[config.mk]
export PLATFORM = ihp-sg13g2
export DESIGN_NAME = config_frame_serializer
export DESIGN_NICKNAME = d
export VERILOG_FILES = /design/src/rtl/config_frame_serializer_pkg.sv /design/src/rtl/config_frame_serializer_skid.sv /design/src/rtl/config_frame_serializer.sv
export SDC_FILE = /design/constraint.sdc
export NUM_CORES = 1
export LEC_CHECK = 0
export BUFFER_PORTS_ARGS = -buffer_cell sg13g2_buf_2
export CORE_ASPECT_RATIO = 0.6
export CORE_MARGIN = 20
export CORE_UTILIZATION = 45
export CTS_CLUSTER_DIAMETER = 30
export DETAILED_ROUTE_END_ITERATION = 6
export SETUP_SLACK_MARGIN = 0.3
export SLEW_MARGIN = 10
export SYNTH_ARGS = -nofsm -noshare
export SYNTH_HDL_FRONTEND = slang
export SYNTH_SLANG_ARGS = --single-unit
export TNS_END_PERCENT = 30
[constraint.sdc]
create_clock -name clk -period 1.8 [get_ports clk]
set_clock_uncertainty 0.15 [all_clocks]
set_input_delay 0 -clock clk [delete_from_list [all_inputs] [get_ports clk]]
set_output_delay 0 -clock clk [all_outputs]
set_load 0.02 [all_outputs]
[src/rtl/config_frame_serializer_pkg.sv]
// rtl/config_frame_serializer_pkg.sv - shared state enum, default geometry and derived-constant helpers
package config_frame_serializer_pkg;

  typedef enum logic [1:0] {
    IDLE  = 2'd0,
    SHIFT = 2'd1,
    SET   = 2'd2,
    DONE  = 2'd3
  } cfs_state_e;

  localparam int CFS_NUM_COLS   = 4;
  localparam int CFS_WORD_W     = 32;
  localparam int CFS_FRAME_BITS = 64;

  // Bits delivered to each column from one input word.
  function automatic int cfs_bpw(input int word_w, input int num_cols);
    return word_w / num_cols;
  endfunction

  function automatic int cfs_wpf(input int frame_bits, input int word_w, input int num_cols);
    return frame_bits / cfs_bpw(word_w, num_cols);
  endfunction

  function automatic int cfs_cnt_w(input int max_val);
    return (max_val < 2) ? 1 : $clog2(max_val + 1);
  endfunction

endpackage

[src/rtl/config_frame_serializer_skid.sv]
// rtl/config_frame_serializer_skid.sv - cfg_word_skid: one-entry hold register with valid/ready
module cfg_word_skid #(
  parameter int W = 32
) (
  input  logic         clk,
  input  logic         rst_n,
  input  logic         clr,
  input  logic         en,
  input  logic         in_valid,
  input  logic [W-1:0] in_data,
  output logic         in_ready,
  output logic         in_accept,
  output logic         out_valid,
  output logic [W-1:0] out_data,
  input  logic         out_ready
);

  logic         hold_vld_q, hold_vld_d;
  logic [W-1:0] hold_data_q, hold_data_d;

  // An accepted word bypasses the hold register when the consumer takes it the same cycle.
  always_comb begin
    in_ready    = en && !hold_vld_q;
    in_accept   = in_valid && in_ready;
    out_valid   = hold_vld_q || in_accept;
    out_data    = hold_vld_q ? hold_data_q : in_data;
    hold_vld_d  = hold_vld_q;
    hold_data_d = hold_data_q;
    if (clr) begin
      hold_vld_d  = 1'b0;
      hold_data_d = '0;
    end else if (hold_vld_q && out_ready) begin
      hold_vld_d = 1'b0;
    end else if (in_accept && !out_ready) begin
      hold_vld_d  = 1'b1;
      hold_data_d = in_data;
    end
  end

  always_ff @(posedge clk or negedge rst_n) begin
    if (!rst_n) begin
      hold_vld_q  <= 1'b0;
      hold_data_q <= '0;
    end else begin
      hold_vld_q  <= hold_vld_d;
      hold_data_q <= hold_data_d;
    end
  end

endmodule

[src/rtl/config_frame_serializer.sv]
// rtl/config_frame_serializer.sv - streams config words into per-column serial chains, then latches them
// Optional checksum output under `define CFG_SER_CHECKSUM_EN.
module config_frame_serializer
  import config_frame_serializer_pkg::*;
#(
  parameter int NUM_COLS   = CFS_NUM_COLS,
  parameter int WORD_W     = CFS_WORD_W,
  parameter int FRAME_BITS = CFS_FRAME_BITS
) (
  input  logic                clk,
  input  logic                rst_n,
  input  logic                start,
  input  logic                abort,
  input  logic                word_valid,
  input  logic [WORD_W-1:0]   word_data,
  output logic                word_ready,
  output logic                cen,
  output logic [NUM_COLS-1:0] shift_out,
  output logic [NUM_COLS-1:0] set_out,
  output logic                busy,
  output logic                frame_done
`ifdef CFG_SER_CHECKSUM_EN
  ,
  output logic [WORD_W-1:0]   checksum
`endif
);

  localparam int BPW  = cfs_bpw(WORD_W, NUM_COLS);
  localparam int WPF  = cfs_wpf(FRAME_BITS, WORD_W, NUM_COLS);
  localparam int WC_W = cfs_cnt_w(WPF);
  localparam int BC_W = cfs_cnt_w(FRAME_BITS);
  localparam int BI_W = cfs_cnt_w(BPW - 1);

  localparam logic [WC_W-1:0] WPF_C      = WC_W'(WPF);
  localparam logic [BC_W-1:0] LAST_BEAT  = BC_W'(FRAME_BITS - 1);
  localparam logic [BI_W-1:0] LAST_BIDX  = BI_W'(BPW - 1);

  cfs_state_e        state_q, state_d;
  logic [WC_W-1:0]   word_cnt_q, word_cnt_d;
  logic [BC_W-1:0]   beat_cnt_q, beat_cnt_d;
  logic [BI_W-1:0]   bidx_q, bidx_d;
  logic [WORD_W-1:0] sh_q, sh_d;
  logic              sh_vld_q, sh_vld_d;

  logic              abort_hit;
  logic              beat;
  logic              take;
  logic              skid_en;
  logic              skid_ready;
  logic              skid_accept;
  logic              skid_vld;
  logic [WORD_W-1:0] skid_data;

  assign abort_hit = abort && (state_q != IDLE);
  assign beat      = (state_q == SHIFT) && sh_vld_q;
  // The shift register refills when empty or on the last beat of its word, so words run back-to-back.
  assign take      = (state_q == SHIFT) && (!sh_vld_q || (bidx_q == LAST_BIDX));
  assign skid_en   = (state_q == SHIFT) && (word_cnt_q != WPF_C);

  cfg_word_skid #(
    .W (WORD_W)
  ) u_skid (
    .clk       (clk),
    .rst_n     (rst_n),
    .clr       (abort_hit),
    .en        (skid_en),
    .in_valid  (word_valid),
    .in_data   (word_data),
    .in_ready  (skid_ready),
    .in_accept (skid_accept),
    .out_valid (skid_vld),
    .out_data  (skid_data),
    .out_ready (take)
  );

  always_comb begin
    state_d    = state_q;
    word_cnt_d = word_cnt_q;
    beat_cnt_d = beat_cnt_q;
    bidx_d     = bidx_q;
    sh_d       = sh_q;
    sh_vld_d   = sh_vld_q;

    unique case (state_q)
      IDLE: begin
        if (start && !abort) begin
          state_d    = SHIFT;
          word_cnt_d = '0;
          beat_cnt_d = '0;
          bidx_d     = '0;
        end
      end
      SHIFT: begin
        if (skid_accept) begin
          word_cnt_d = word_cnt_q + 1'b1;
        end
        if (beat) begin
          sh_d       = sh_q >> NUM_COLS;
          bidx_d     = bidx_q + 1'b1;
          beat_cnt_d = beat_cnt_q + 1'b1;
          if (beat_cnt_q == LAST_BEAT) begin
            state_d = SET;
          end
        end
        if (take) begin
          sh_vld_d = skid_vld;
          sh_d     = skid_vld ? skid_data : '0;
          bidx_d   = '0;
        end
      end
      SET:     state_d = DONE;
      DONE:    state_d = IDLE;
      default: state_d = IDLE;
    endcase

    if (abort_hit) begin
      state_d    = IDLE;
      word_cnt_d = '0;
      beat_cnt_d = '0;
      bidx_d     = '0;
      sh_d       = '0;
      sh_vld_d   = 1'b0;
    end
  end

  always_ff @(posedge clk or negedge rst_n) begin
    if (!rst_n) begin
      state_q    <= IDLE;
      word_cnt_q <= '0;
      beat_cnt_q <= '0;
      bidx_q     <= '0;
      sh_q       <= '0;
      sh_vld_q   <= 1'b0;
    end else begin
      state_q    <= state_d;
      word_cnt_q <= word_cnt_d;
      beat_cnt_q <= beat_cnt_d;
      bidx_q     <= bidx_d;
      sh_q       <= sh_d;
      sh_vld_q   <= sh_vld_d;
    end
  end

  // Outputs depend only on flops, so they all drop to zero the instant reset asserts.
  always_comb begin
    word_ready = skid_ready;
    cen        = beat || (state_q == SET);
    shift_out  = beat ? sh_q[NUM_COLS-1:0] : '0;
    set_out    = {NUM_COLS{state_q == SET}};
    busy       = (state_q != IDLE);
    frame_done = (state_q == DONE);
  end

`ifdef CFG_SER_CHECKSUM_EN
  logic [WORD_W-1:0] csum_q, csum_d;

  always_comb begin
    csum_d = csum_q;
    if ((state_q == IDLE) && start && !abort) begin
      csum_d = '0;
    end else if (skid_accept) begin
      csum_d = csum_q ^ word_data;
    end
    if (abort_hit) begin
      csum_d = '0;
    end
  end

  always_ff @(posedge clk or negedge rst_n) begin
    if (!rst_n) begin
      csum_q <= '0;
    end else begin
      csum_q <= csum_d;
    end
  end

  assign checksum = csum_q;
`endif

endmodule
==> impl_metrics.json, run 1 <==
{
  "status": "finished with violations",
  "failed_checks": "fanout limit",
  "critPathLaunchType": "flip-flop",
  "worst_setup_path_end_kind": "flip-flop",
  "crit_end": "state_q[0]",
  "antenna_found_initial": 0,
  "vias": 4469,
  "nets": 731,
  "worstSetupPathType": "reg2reg",
  "critPathMaxFanout": 8,
  "synth_area_leader_cell": "dfrbpq_1",
  "drive_gt1_share_pct": 15.01,
  "ys_types": 31,
  "first_global_vias": 4661,
  "detail_route.vias_per_cell": 6.330,
  "rr_worst_depth": 5,
  "crit_arrival_ns": 1.49,
  "area_growth_syn_to_layout_pct": 22.16,
  "cts_max_level": 4,
  "drc_errors": 0,
  "synth_cells": 548,
  "synth_area_leaders": "dfrbpq_1 (46%), o21ai_1 (8.4%), mux2_1 (6.8%), a22oi_1 (4.5%), nand4_1 (4.4%)",
  "die_x_um": 220.0,
  "n_tap_cell": 0,
  "cap_violations": 0,
  "wl_mm": 18.11,
  "netlist.area_leader.share_pct": 45.91,
  "die_y_um": 148.0,
  "hp-class": "in2reg",
  "instances_no_fill": 706,
  "drt_first_pass_iters": 4,
  "drt_iter0_drc": 242,
  "setup-violations-final": 0,
  "synth.most_common_cell": "dfrbpq_1",
  "fin_crit_sh_pct": 81.21,
  "die_area_mm2": 0.03257,
  "syn_area_mm2": 0.008751,
  "hold_violations": 0,
  "required_ns": 1.83,
  "wl_metal4_um": 460,
  "root_buffer": "buf_8",
  "vdd_ir_drop_max_mv": 14.41,
  "avgRoutedWirePerCell_um": 25.65,
  "highest_layer": "Metal4",
  "grt_max_degree": 17,
  "grt_util_all_layers_pct": 7.631,
  "cts_tree": "done",
  "num_antenna_cells": 0,
  "fmax_mhz": 684.1,
  "dp_hpwl_mm": 13.64,
  "yosys_warnings": 1,
  "crit_start": "beat_cnt_q[0]",
  "ant_nets": 0,
  "globalplace.congestion": 0.5045,
  "clk_latency_ns": 0.30,
  "synthFlopType": "dfrbpq_1",
  "placed_area_mm2": 0.009130,
  "wirelength_metal2_mm": 8.397,
  "dp.cells": 626,
  "rsz0062_at_grt": "true",
  "core.rowCount": 27,
  "reg2reg_to": "state_q[0]",
  "metal3_length_mm": 9.247,
  "final_core_util_pct": 58.35,
  "drv_fanout": 1,
  "core_area_mm2": 0.01832,
  "grt_pass1_wl_mm": 29.01,
  "r2r_slack_ns": 0.34,
  "timing.rr.start": "beat_cnt_q[0]",
  "ys_top_cells_by_count": "dfrbpq_1 (82), o21ai_1 (81), nand2_1 (48), inv_1 (42)",
  "nFillCells": 981,
  "tns_ns": 0,
  "cts_buffer_depth": 2,
  "slew_violations": 0,
  "ys_seq_area_share_pct": 45.91,
  "worstMarginPinSlew_ns": 0.2901,
  "synth.avg_cell_area_um2": 15.97,
  "synth.net_count": 585,
  "num_io_pins": 49,
  "grt_overflow": 0,
  "power-per-cell-area_mw_per_mm2": 621.4,
  "power.leakage_nw": 551.5,
  "port_buffers": 48,
  "cts.sinks": 82,
  "cts_made_buffers": 17,
  "clk_pin_slew_worst_paths_ns": 0.03,
  "min_period_ns": 1.462,
  "start_util_pct": 47.76,
  "relSlewSlack_pct": 88.43,
  "fin_area_mm2": 0.01069,
  "ys_seq_elements": 82
}
registers in the layout, indices dropped and copies added, names as in the netlist:
| register | cells |
|---|---|
| beat_cnt_q | 7 |
| bidx_q | 3 |
| sh_q | 32 |
| sh_vld_q | 1 |
| state_q | 2 |
| u_skid.hold_data_q | 32 |
| u_skid.hold_vld_q | 1 |
| word_cnt_q | 4 |
power breakdown:
group	internal (mW)	total [mW]	switching [mW]
Combinational	0.657	1.44	0.786
Sequential	3.04	3.21	0.172
Clock	1.35	1.99	0.633
critical path, cell delays in order (launching register included):
cell	delay, ns
dfrbpq_1	0.25
nand3_1	0.18
nor3_2	0.18
a21o_1	0.15
a21oi_1	0.06
dlygate4sd3_1	0.38
how the worst min path moves through the flow:
stage	startpoint	endpoint	cells after the start	slack (ns)
finish	word_data[9]	u_skid.hold_data_q[9]	4	0.10
global route	word_data[3]	u_skid.hold_data_q[3]	4	0.07
CTS	word_data[3]	u_skid.hold_data_q[3]	4	0.09
detailed placement	word_data[7]	u_skid.hold_data_q[7]	3	0.03
global placement	word_data[9]	u_skid.hold_data_q[9]	3	0.03
floorplan	rst_n	beat_cnt_q[0]	0	-0.05
timing repair:
item                       4_1_cts  5_1_grt
pin swaps                        1        4
setup endpoints to repair       27       55
hold endpoints to repair        92        0
gates resized for setup          1       15
hold buffers                    37        0
setup buffers                    5        7
metal layers:
metal,vias up,global-route usage [%]
Metal3,86,13.87
Metal1,2294,-
Metal5,-,0
Metal2,2089,16.80
Metal4,0,0.1656
cell families after synthesis:
logic type                synth area share (%)
DFF                                      45.91
xor gates and xnor gates                0.3318
muxes                                    6.843
AOI/OAI and AO/OA                        14.83
buffers and inverters                    11.78
and+or+nand+nor                          20.30
placed cells by master, fill, tap and decap left out, drive strengths merged:
cell / Yosys / layout
nand2b: 7 / 7
nor4: 2 / 2
inv: 43 / 57
nand3b: 3 / 3
dlygate4sd3: 0 / 37
nand2: 48 / 48
nor3: 31 / 31
or2: 2 / 2
nand3: 36 / 36
a21oi: 8 / 8
buf: 60 / 167
nand4: 35 / 35
a21o: 4 / 4
o21ai: 81 / 81
mux2: 33 / 33
a22oi: 36 / 36
dfrbpq: 82 / 82
a221oi: 3 / 3
and2: 9 / 9
or3: 1 / 1
xnor2: 2 / 2
nor2: 14 / 14
nor2b: 8 / 8
through the flow:
step                      hold WS, ns  setup WS [ns]  power [mW]
after global routing          0.07261         0.2857       6.915
after detailed placement      0.02921         0.2270       4.565
final                          0.1047         0.3381       6.643
after global placement        0.02585         0.3058       4.532
after floorplan              -0.05299         0.6532       4.228
after CTS                     0.08890         0.2811       6.631
cell type report:
type	instances	area, um2	share of cell area (%)
multi-input cells	363	3727	34.86
flip-flops and latches	82	4017	37.58
clock buffers	17	749.3	7.010
repair buffers	187	1882	17.60
inverters	43	239.5	2.240
clock inverters	14	76.20	0.7128
(Power assumes the default switching activity.)
==> inputs of run 2 (changes only) <==
- PLACE_DENSITY: default -> 0.67
- clock period: 1.8 -> 1.3 ns (I/O delays scaled with it)
==> run 2 against run 1 <==
The run ends with hold timing, fanout limit, setup timing unresolved; combinational power up 100%; wire length up 12%; cell area up 14%; critical endpoint is now u_skid.hold_data_q[15]; largest power group unchanged.
==> impl_metrics.json, run 2 (synthesis results as in run 1) <==
{
  "reg2reg_to": "u_skid.hold_data_q[15]",
  "seq_area_mm2": 0.004032,
  "detail_route.vias_per_cell": 6.356,
  "rsz0062_at_grt": "true",
  "fin_area_mm2": 0.01216,
  "power.internal_mw": 7.676,
  "hold_violations": 6,
  "worstMarginPinSlew_ns": 0.3028,
  "ant_nets": 0,
  "clk_pin_slew_worst_paths_ns": 0.03,
  "nets": 767,
  "instances_no_fill": 742,
  "rr_worst_depth": 8,
  "hp-class": "in2reg",
  "drt_iter0_drc": 320,
  "power-per-cell-area_mw_per_mm2": 828.8,
  "failed_checks": "hold timing, fanout limit, setup timing",
  "seqPwrFrac_pct": 43.9,
  "r2r_slack_ns": -0.05,
  "final_common_cell": "o21ai_1",
  "num_io_pins": 49,
  "power.leakage_nw": 510.5,
  "timing.rr.start": "word_cnt_q[3]",
  "grt_overflow": 0,
  "nFillCells": 832,
  "antenna_found_initial": 0,
  "wl_mm": 20.35,
  "p_sw_mw": 2.400,
  "die_area_mm2": 0.03257,
  "die_y_um": 148.0,
  "worstSetupPathType": "reg2reg",
  "multiInputGateArea_mm2": 0.003808,
  "critPathMaxFanout": 6,
  "required_ns": 1.33,
  "clk_latency_ns": 0.30,
  "core.rowCount": 27,
  "grt_util_all_layers_pct": 8.375,
  "root_buffer": "buf_8",
  "cts_max_level": 4,
  "cts.sinks": 82,
  "grt_pass1_wl_mm": 31.72,
  "cts_buffer_depth": 2,
  "die_x_um": 220.0,
  "dp_hpwl_mm": 14.67,
  "clockPowerShare_pct": 27.1,
  "fmax_mhz": 741.4,
  "layout_setup_ws_ns": -0.04872,
  "crit_start": "word_cnt_q[3]",
  "globalplace.congestion": 0.5087,
  "p_sw_share_pct": 23.81,
  "drc_errors": 0,
  "first_global_vias": 4935,
  "grt_max_degree": 17,
  "num_antenna_cells": 0,
  "fin_crit_sh_pct": 103.7,
  "setup-violations-final": 31,
  "min_from": "word_valid",
  "drive_gt1_share_pct": 25.47,
  "slew_violations": 0,
  "whs_endpoint": "word_cnt_q[3]",
  "relSlewSlack_pct": 87.92,
  "crit_arrival_ns": 1.37,
  "ctsHoldBuffers": 36,
  "status": "finished with violations",
  "dp.cells": 656,
  "min_path_cells": 5,
  "combPwrFrac_pct": 29.0,
  "placed_area_mm2": 0.009549,
  "holdWs_ns": -0.1187,
  "start_util_pct": 47.76,
  "area_growth_syn_to_layout_pct": 38.94,
  "avgRoutedWirePerCell_um": 27.43,
  "cts_tree": "done",
  "vdd_ir_drop_max_mv": 9.452,
  "drv_fanout": 1,
  "worst_setup_path_end_kind": "flip-flop",
  "reg_top3": "sh_q x32, u_skid.hold_data_q x32, beat_cnt_q x7",
  "cts_made_buffers": 17,
  "vias": 4716,
  "cap_violations": 0,
  "mostFrequentLayoutCells": "o21ai_1 (81), dfrbpq_1 (74), buf_2 (66)",
  "drt_first_pass_iters": 5,
  "core_area_mm2": 0.01832,
  "n_tap_cell": 0,
  "min_period_ns": 1.349,
  "critPathLaunchType": "flip-flop",
  "port_buffers": 48
}
==> run 2: changes by cell type in the layout (fill, tap and decap cells not counted), moves of 5 or more <==
cell	delta
nor3_2	+5
dfrbpq_1	-8
dfrbpq_2	+8
buf_1	-20
buf_8	+47
buf_16	+8
nor3_1	-5
buf_4	+5
==> run 2: stage by stage <==
stage | worst slack, ns | power (mW) | hold WS (ns) | utilization (%) | TNS (ns)
2_1_floorplan | 0.1643 | 5.854 | -0.05299 | - | 0
3_3_place_gp | -0.03581 | 6.514 | 0.02420 | 52.04 | -0.3604
3_5_place_dp | -0.1934 | 6.605 | 0.02776 | 52.12 | -3.057
4_1_cts | -0.02837 | 9.939 | -0.1035 | 65.42 | -0.3203
5_1_grt | -0.09662 | 10.45 | -0.1047 | 66.36 | -2.253
6_report | -0.04872 | 10.08 | -0.1187 | 66.36 | -1.049
==> run 2: routing by layer <==
metal / global-route usage [%] / up-vias / wire length, um
Metal1: - / 2376 / -
Metal3: 14.71 / 162 / 9882
Metal2: 18.85 / 2173 / 9646
Metal4: 0.4279 / 5 / 802
Metal5: 0 / - / 20
==> run 2: what timing repair did <==
| action | in CTS | in global routing |
|---|---|---|
| setup buffers | 16 | 3 |
| gates resized for setup | 126 | 23 |
| endpoints found under the setup margin | 93 | 93 |
| pin swaps | 84 | 51 |
| endpoints found under the hold margin | 90 | 5 |
==> run 2: power by group through the flow <==
stage	registers [mW]	clock network [mW]	logic (mW)
finish	4.42	2.73	2.93
global route	4.46	2.87	3.12
CTS	4.41	2.75	2.77
detailed placement	4.44	0	2.17
global placement	4.42	0	2.09
floorplan	4.37	0	1.48
==> run 2: worst max-delay path, cell delays in order (launching register included) <==
cell	delay (ns)
dfrbpq_1	0.17
nor2b_2	0.09
a221oi_1	0.22
buf_1	0.14
buf_2	0.09
and2_2	0.11
buf_8	0.10
buf_8	0.09
o21ai_1	0.06
==> run 2: final cells by class <==
| type | instances | area share (%) |
|---|---|---|
| Clock buffer | 17 | 6.163 |
| Clock inverter | 14 | 0.6268 |
| Inverter | 43 | 2.119 |
| Multi-Input combinational cell | 363 | 31.32 |
| Sequential cell | 82 | 33.16 |
| Timing Repair Buffer | 223 | 26.61 |
==> run 2: how the worst max path moves through the flow <==
stage                                         to  slack, ns
after global placement    u_skid.hold_data_q[29]      -0.04
after floorplan           u_skid.hold_data_q[10]       0.16
final                     u_skid.hold_data_q[15]      -0.05
after detailed placement  u_skid.hold_data_q[11]      -0.19
after CTS                 u_skid.hold_data_q[19]      -0.03
after global routing      u_skid.hold_data_q[26]       -0.1
==> inputs of run 3 (changes only) <==
- PLACE_DENSITY: 0.67 -> 0.75
==> run 3 against run 2 <==
The flow finishes with violations (hold timing, fanout limit); register-to-register slack improved by 0.09 ns; via count fell by 0.49%; clock power barely moved; maximum frequency rose by 6.8%.
==> impl_metrics.json, run 3 (synthesis results as in run 1) <==
{
  "wl_mm": 19.44,
  "root_buffer": "buf_8",
  "critPathLaunchType": "flip-flop",
  "clk_latency_ns": 0.30,
  "worstMarginPinSlew_ns": 0.2468,
  "vias": 4693,
  "grt_max_degree": 17,
  "hold_violations": 1,
  "start_util_pct": 47.76,
  "vdd_ir_drop_max_mv": 9.407,
  "power.internal_mw": 7.540,
  "cts_made_buffers": 17,
  "grt_pass1_wl_mm": 29.32,
  "globalplace.congestion": 0.5068,
  "combPwrFrac_pct": 27.4,
  "crit_arrival_ns": 1.28,
  "fin_area_mm2": 0.01182,
  "die_x_um": 220.0,
  "cap_violations": 0,
  "critPathMaxFanout": 6,
  "tns_ns": 0,
  "cts_max_level": 4,
  "reg_top3": "sh_q x32, u_skid.hold_data_q x32, beat_cnt_q x7",
  "die_area_mm2": 0.03257,
  "worstSetupPathType": "reg2reg",
  "globalRoutemetal4Util_pct": 0.1380,
  "seq_area_mm2": 0.004028,
  "drc_errors": 0,
  "status": "finished with violations",
  "avgRoutedWirePerCell_um": 26.05,
  "die_y_um": 148.0,
  "p_sw_share_pct": 23.56,
  "power.leakage_nw": 517.5,
  "placed_area_mm2": 0.009478,
  "power-per-cell-area_mw_per_mm2": 834.3,
  "cts_tree": "done",
  "grt_overflow": 0,
  "grt-busiest-layer": "Metal2",
  "required_ns": 1.32,
  "use_metal3_pct": 13.24,
  "nFillCells": 869,
  "setup-violations-final": 0,
  "antenna_found_initial": 0,
  "holdWs_ns": -0.01547,
  "dp_hpwl_mm": 13.83,
  "core_area_mm2": 0.01832,
  "p_sw_mw": 2.325,
  "final_common_cell": "o21ai_1",
  "fin_crit_sh_pct": 97.14,
  "clockPowerShare_pct": 27.6,
  "seqPwrFrac_pct": 45.0,
  "detail_route.vias_per_cell": 6.291,
  "grt_util_all_layers_pct": 7.742,
  "num_antenna_cells": 0,
  "drt_first_pass_iters": 4,
  "port_buffers": 48,
  "hp-class": "in2reg",
  "drv_fanout": 1,
  "drt_iter0_drc": 292,
  "multiInputGateArea_mm2": 0.003759,
  "ant_nets": 0,
  "timing.rr.start": "word_cnt_q[3]",
  "worst_setup_path_end_kind": "flip-flop",
  "num_io_pins": 49,
  "min_from": "abort",
  "drive_gt1_share_pct": 21.72,
  "crit_start": "word_cnt_q[3]",
  "relSlewSlack_pct": 90.16,
  "nets": 771,
  "cts.sinks": 82,
  "clk_pin_slew_worst_paths_ns": 0.03,
  "first_global_vias": 4674,
  "failed_checks": "hold timing, fanout limit",
  "cts_buffer_depth": 2,
  "core.rowCount": 27,
  "slew_violations": 0,
  "n_tap_cell": 0,
  "min_period_ns": 1.263,
  "rsz0062_at_grt": "true",
  "mostFrequentLayoutCells": "o21ai_1 (81), dfrbpq_1 (76), buf_1 (76)",
  "area_growth_syn_to_layout_pct": 35.12,
  "fmax_mhz": 791.9,
  "gr-usage-metal2_pct": 18.16
}
## run 3: changes by cell type in the layout (fill, tap and decap cells not counted), sizes merged
cell / change
dlygate4sd3: +2
buf: +3
dlygate4sd2: -1
## run 3: power by group through the flow
stage               clock [mW]  combinational, mW  sequential, mW
floorplan                    0               1.48            4.37
global placement             0               1.97            4.43
detailed placement           0               2.04            4.46
CTS                       2.76               2.40            4.43
global route              2.85               2.89            4.47
finish                    2.72               2.70            4.44
## run 3: worst max-delay path: stages (launching register included)
cell	delay, ns
dfrbpq_2	0.18
nor2b_2	0.10
a221oi_1	0.17
buf_2	0.15
buf_8	0.11
buf_2	0.10
nand4_1	0.12
o21ai_1	0.06
## run 3: stage by stage
step	setup WS, ns	power, mW	instances	utilization (%)
2_1_floorplan	0.1643	5.854	548	-
3_3_place_gp	0.08417	6.403	645	51.69
3_5_place_dp	-0.02354	6.493	646	51.73
4_1_cts	0.08289	9.586	729	62.27
5_1_grt	-0.01130	10.21	746	64.54
6_report	0.03715	9.865	746	64.54
## run 3: final cells by class
cell class / instances / share of cell area (%)
Multi-Input combinational cell: 363 / 31.79
Clock buffer: 17 / 6.337
Sequential cell: 82 / 34.06
Inverter: 43 / 2.194
Timing Repair Buffer: 227 / 24.97
Clock inverter: 14 / 0.6445
## run 3: layer usage
layer | wire length [um] | up-vias | share of wire (%)
Metal5 | 10 | - | 0.051
Metal4 | 716 | 2 | 3.7
Metal3 | 9097 | 157 | 47
Metal2 | 9612 | 2150 | 49
Metal1 | - | 2384 | -
## run 3: final timing paths
| check | slack [ns] | cells after the start | end |
|---|---|---|---|
| hold / removal | -0.02 | 6 | sh_q[15] |
| min in group asynchronous | 0.18 | 2 | u_skid.hold_data_q[29] |
| setup reg to reg | 0.04 | 7 | u_skid.hold_data_q[19] |
| max in group asynchronous | 0.38 | 4 | sh_q[3] |
| hold reg to reg | 0.14 | 2 | sh_q[31] |
| setup / recovery | 0.04 | 7 | u_skid.hold_data_q[19] |
## run 3: repair_timing
item                                    CTS  global route
pin swaps                                38            21
endpoints found under the setup margin   93            93
hold endpoints to repair                 89             6
hold buffers                             36             1
setup buffers                            16            16
resized for setup                        66            37
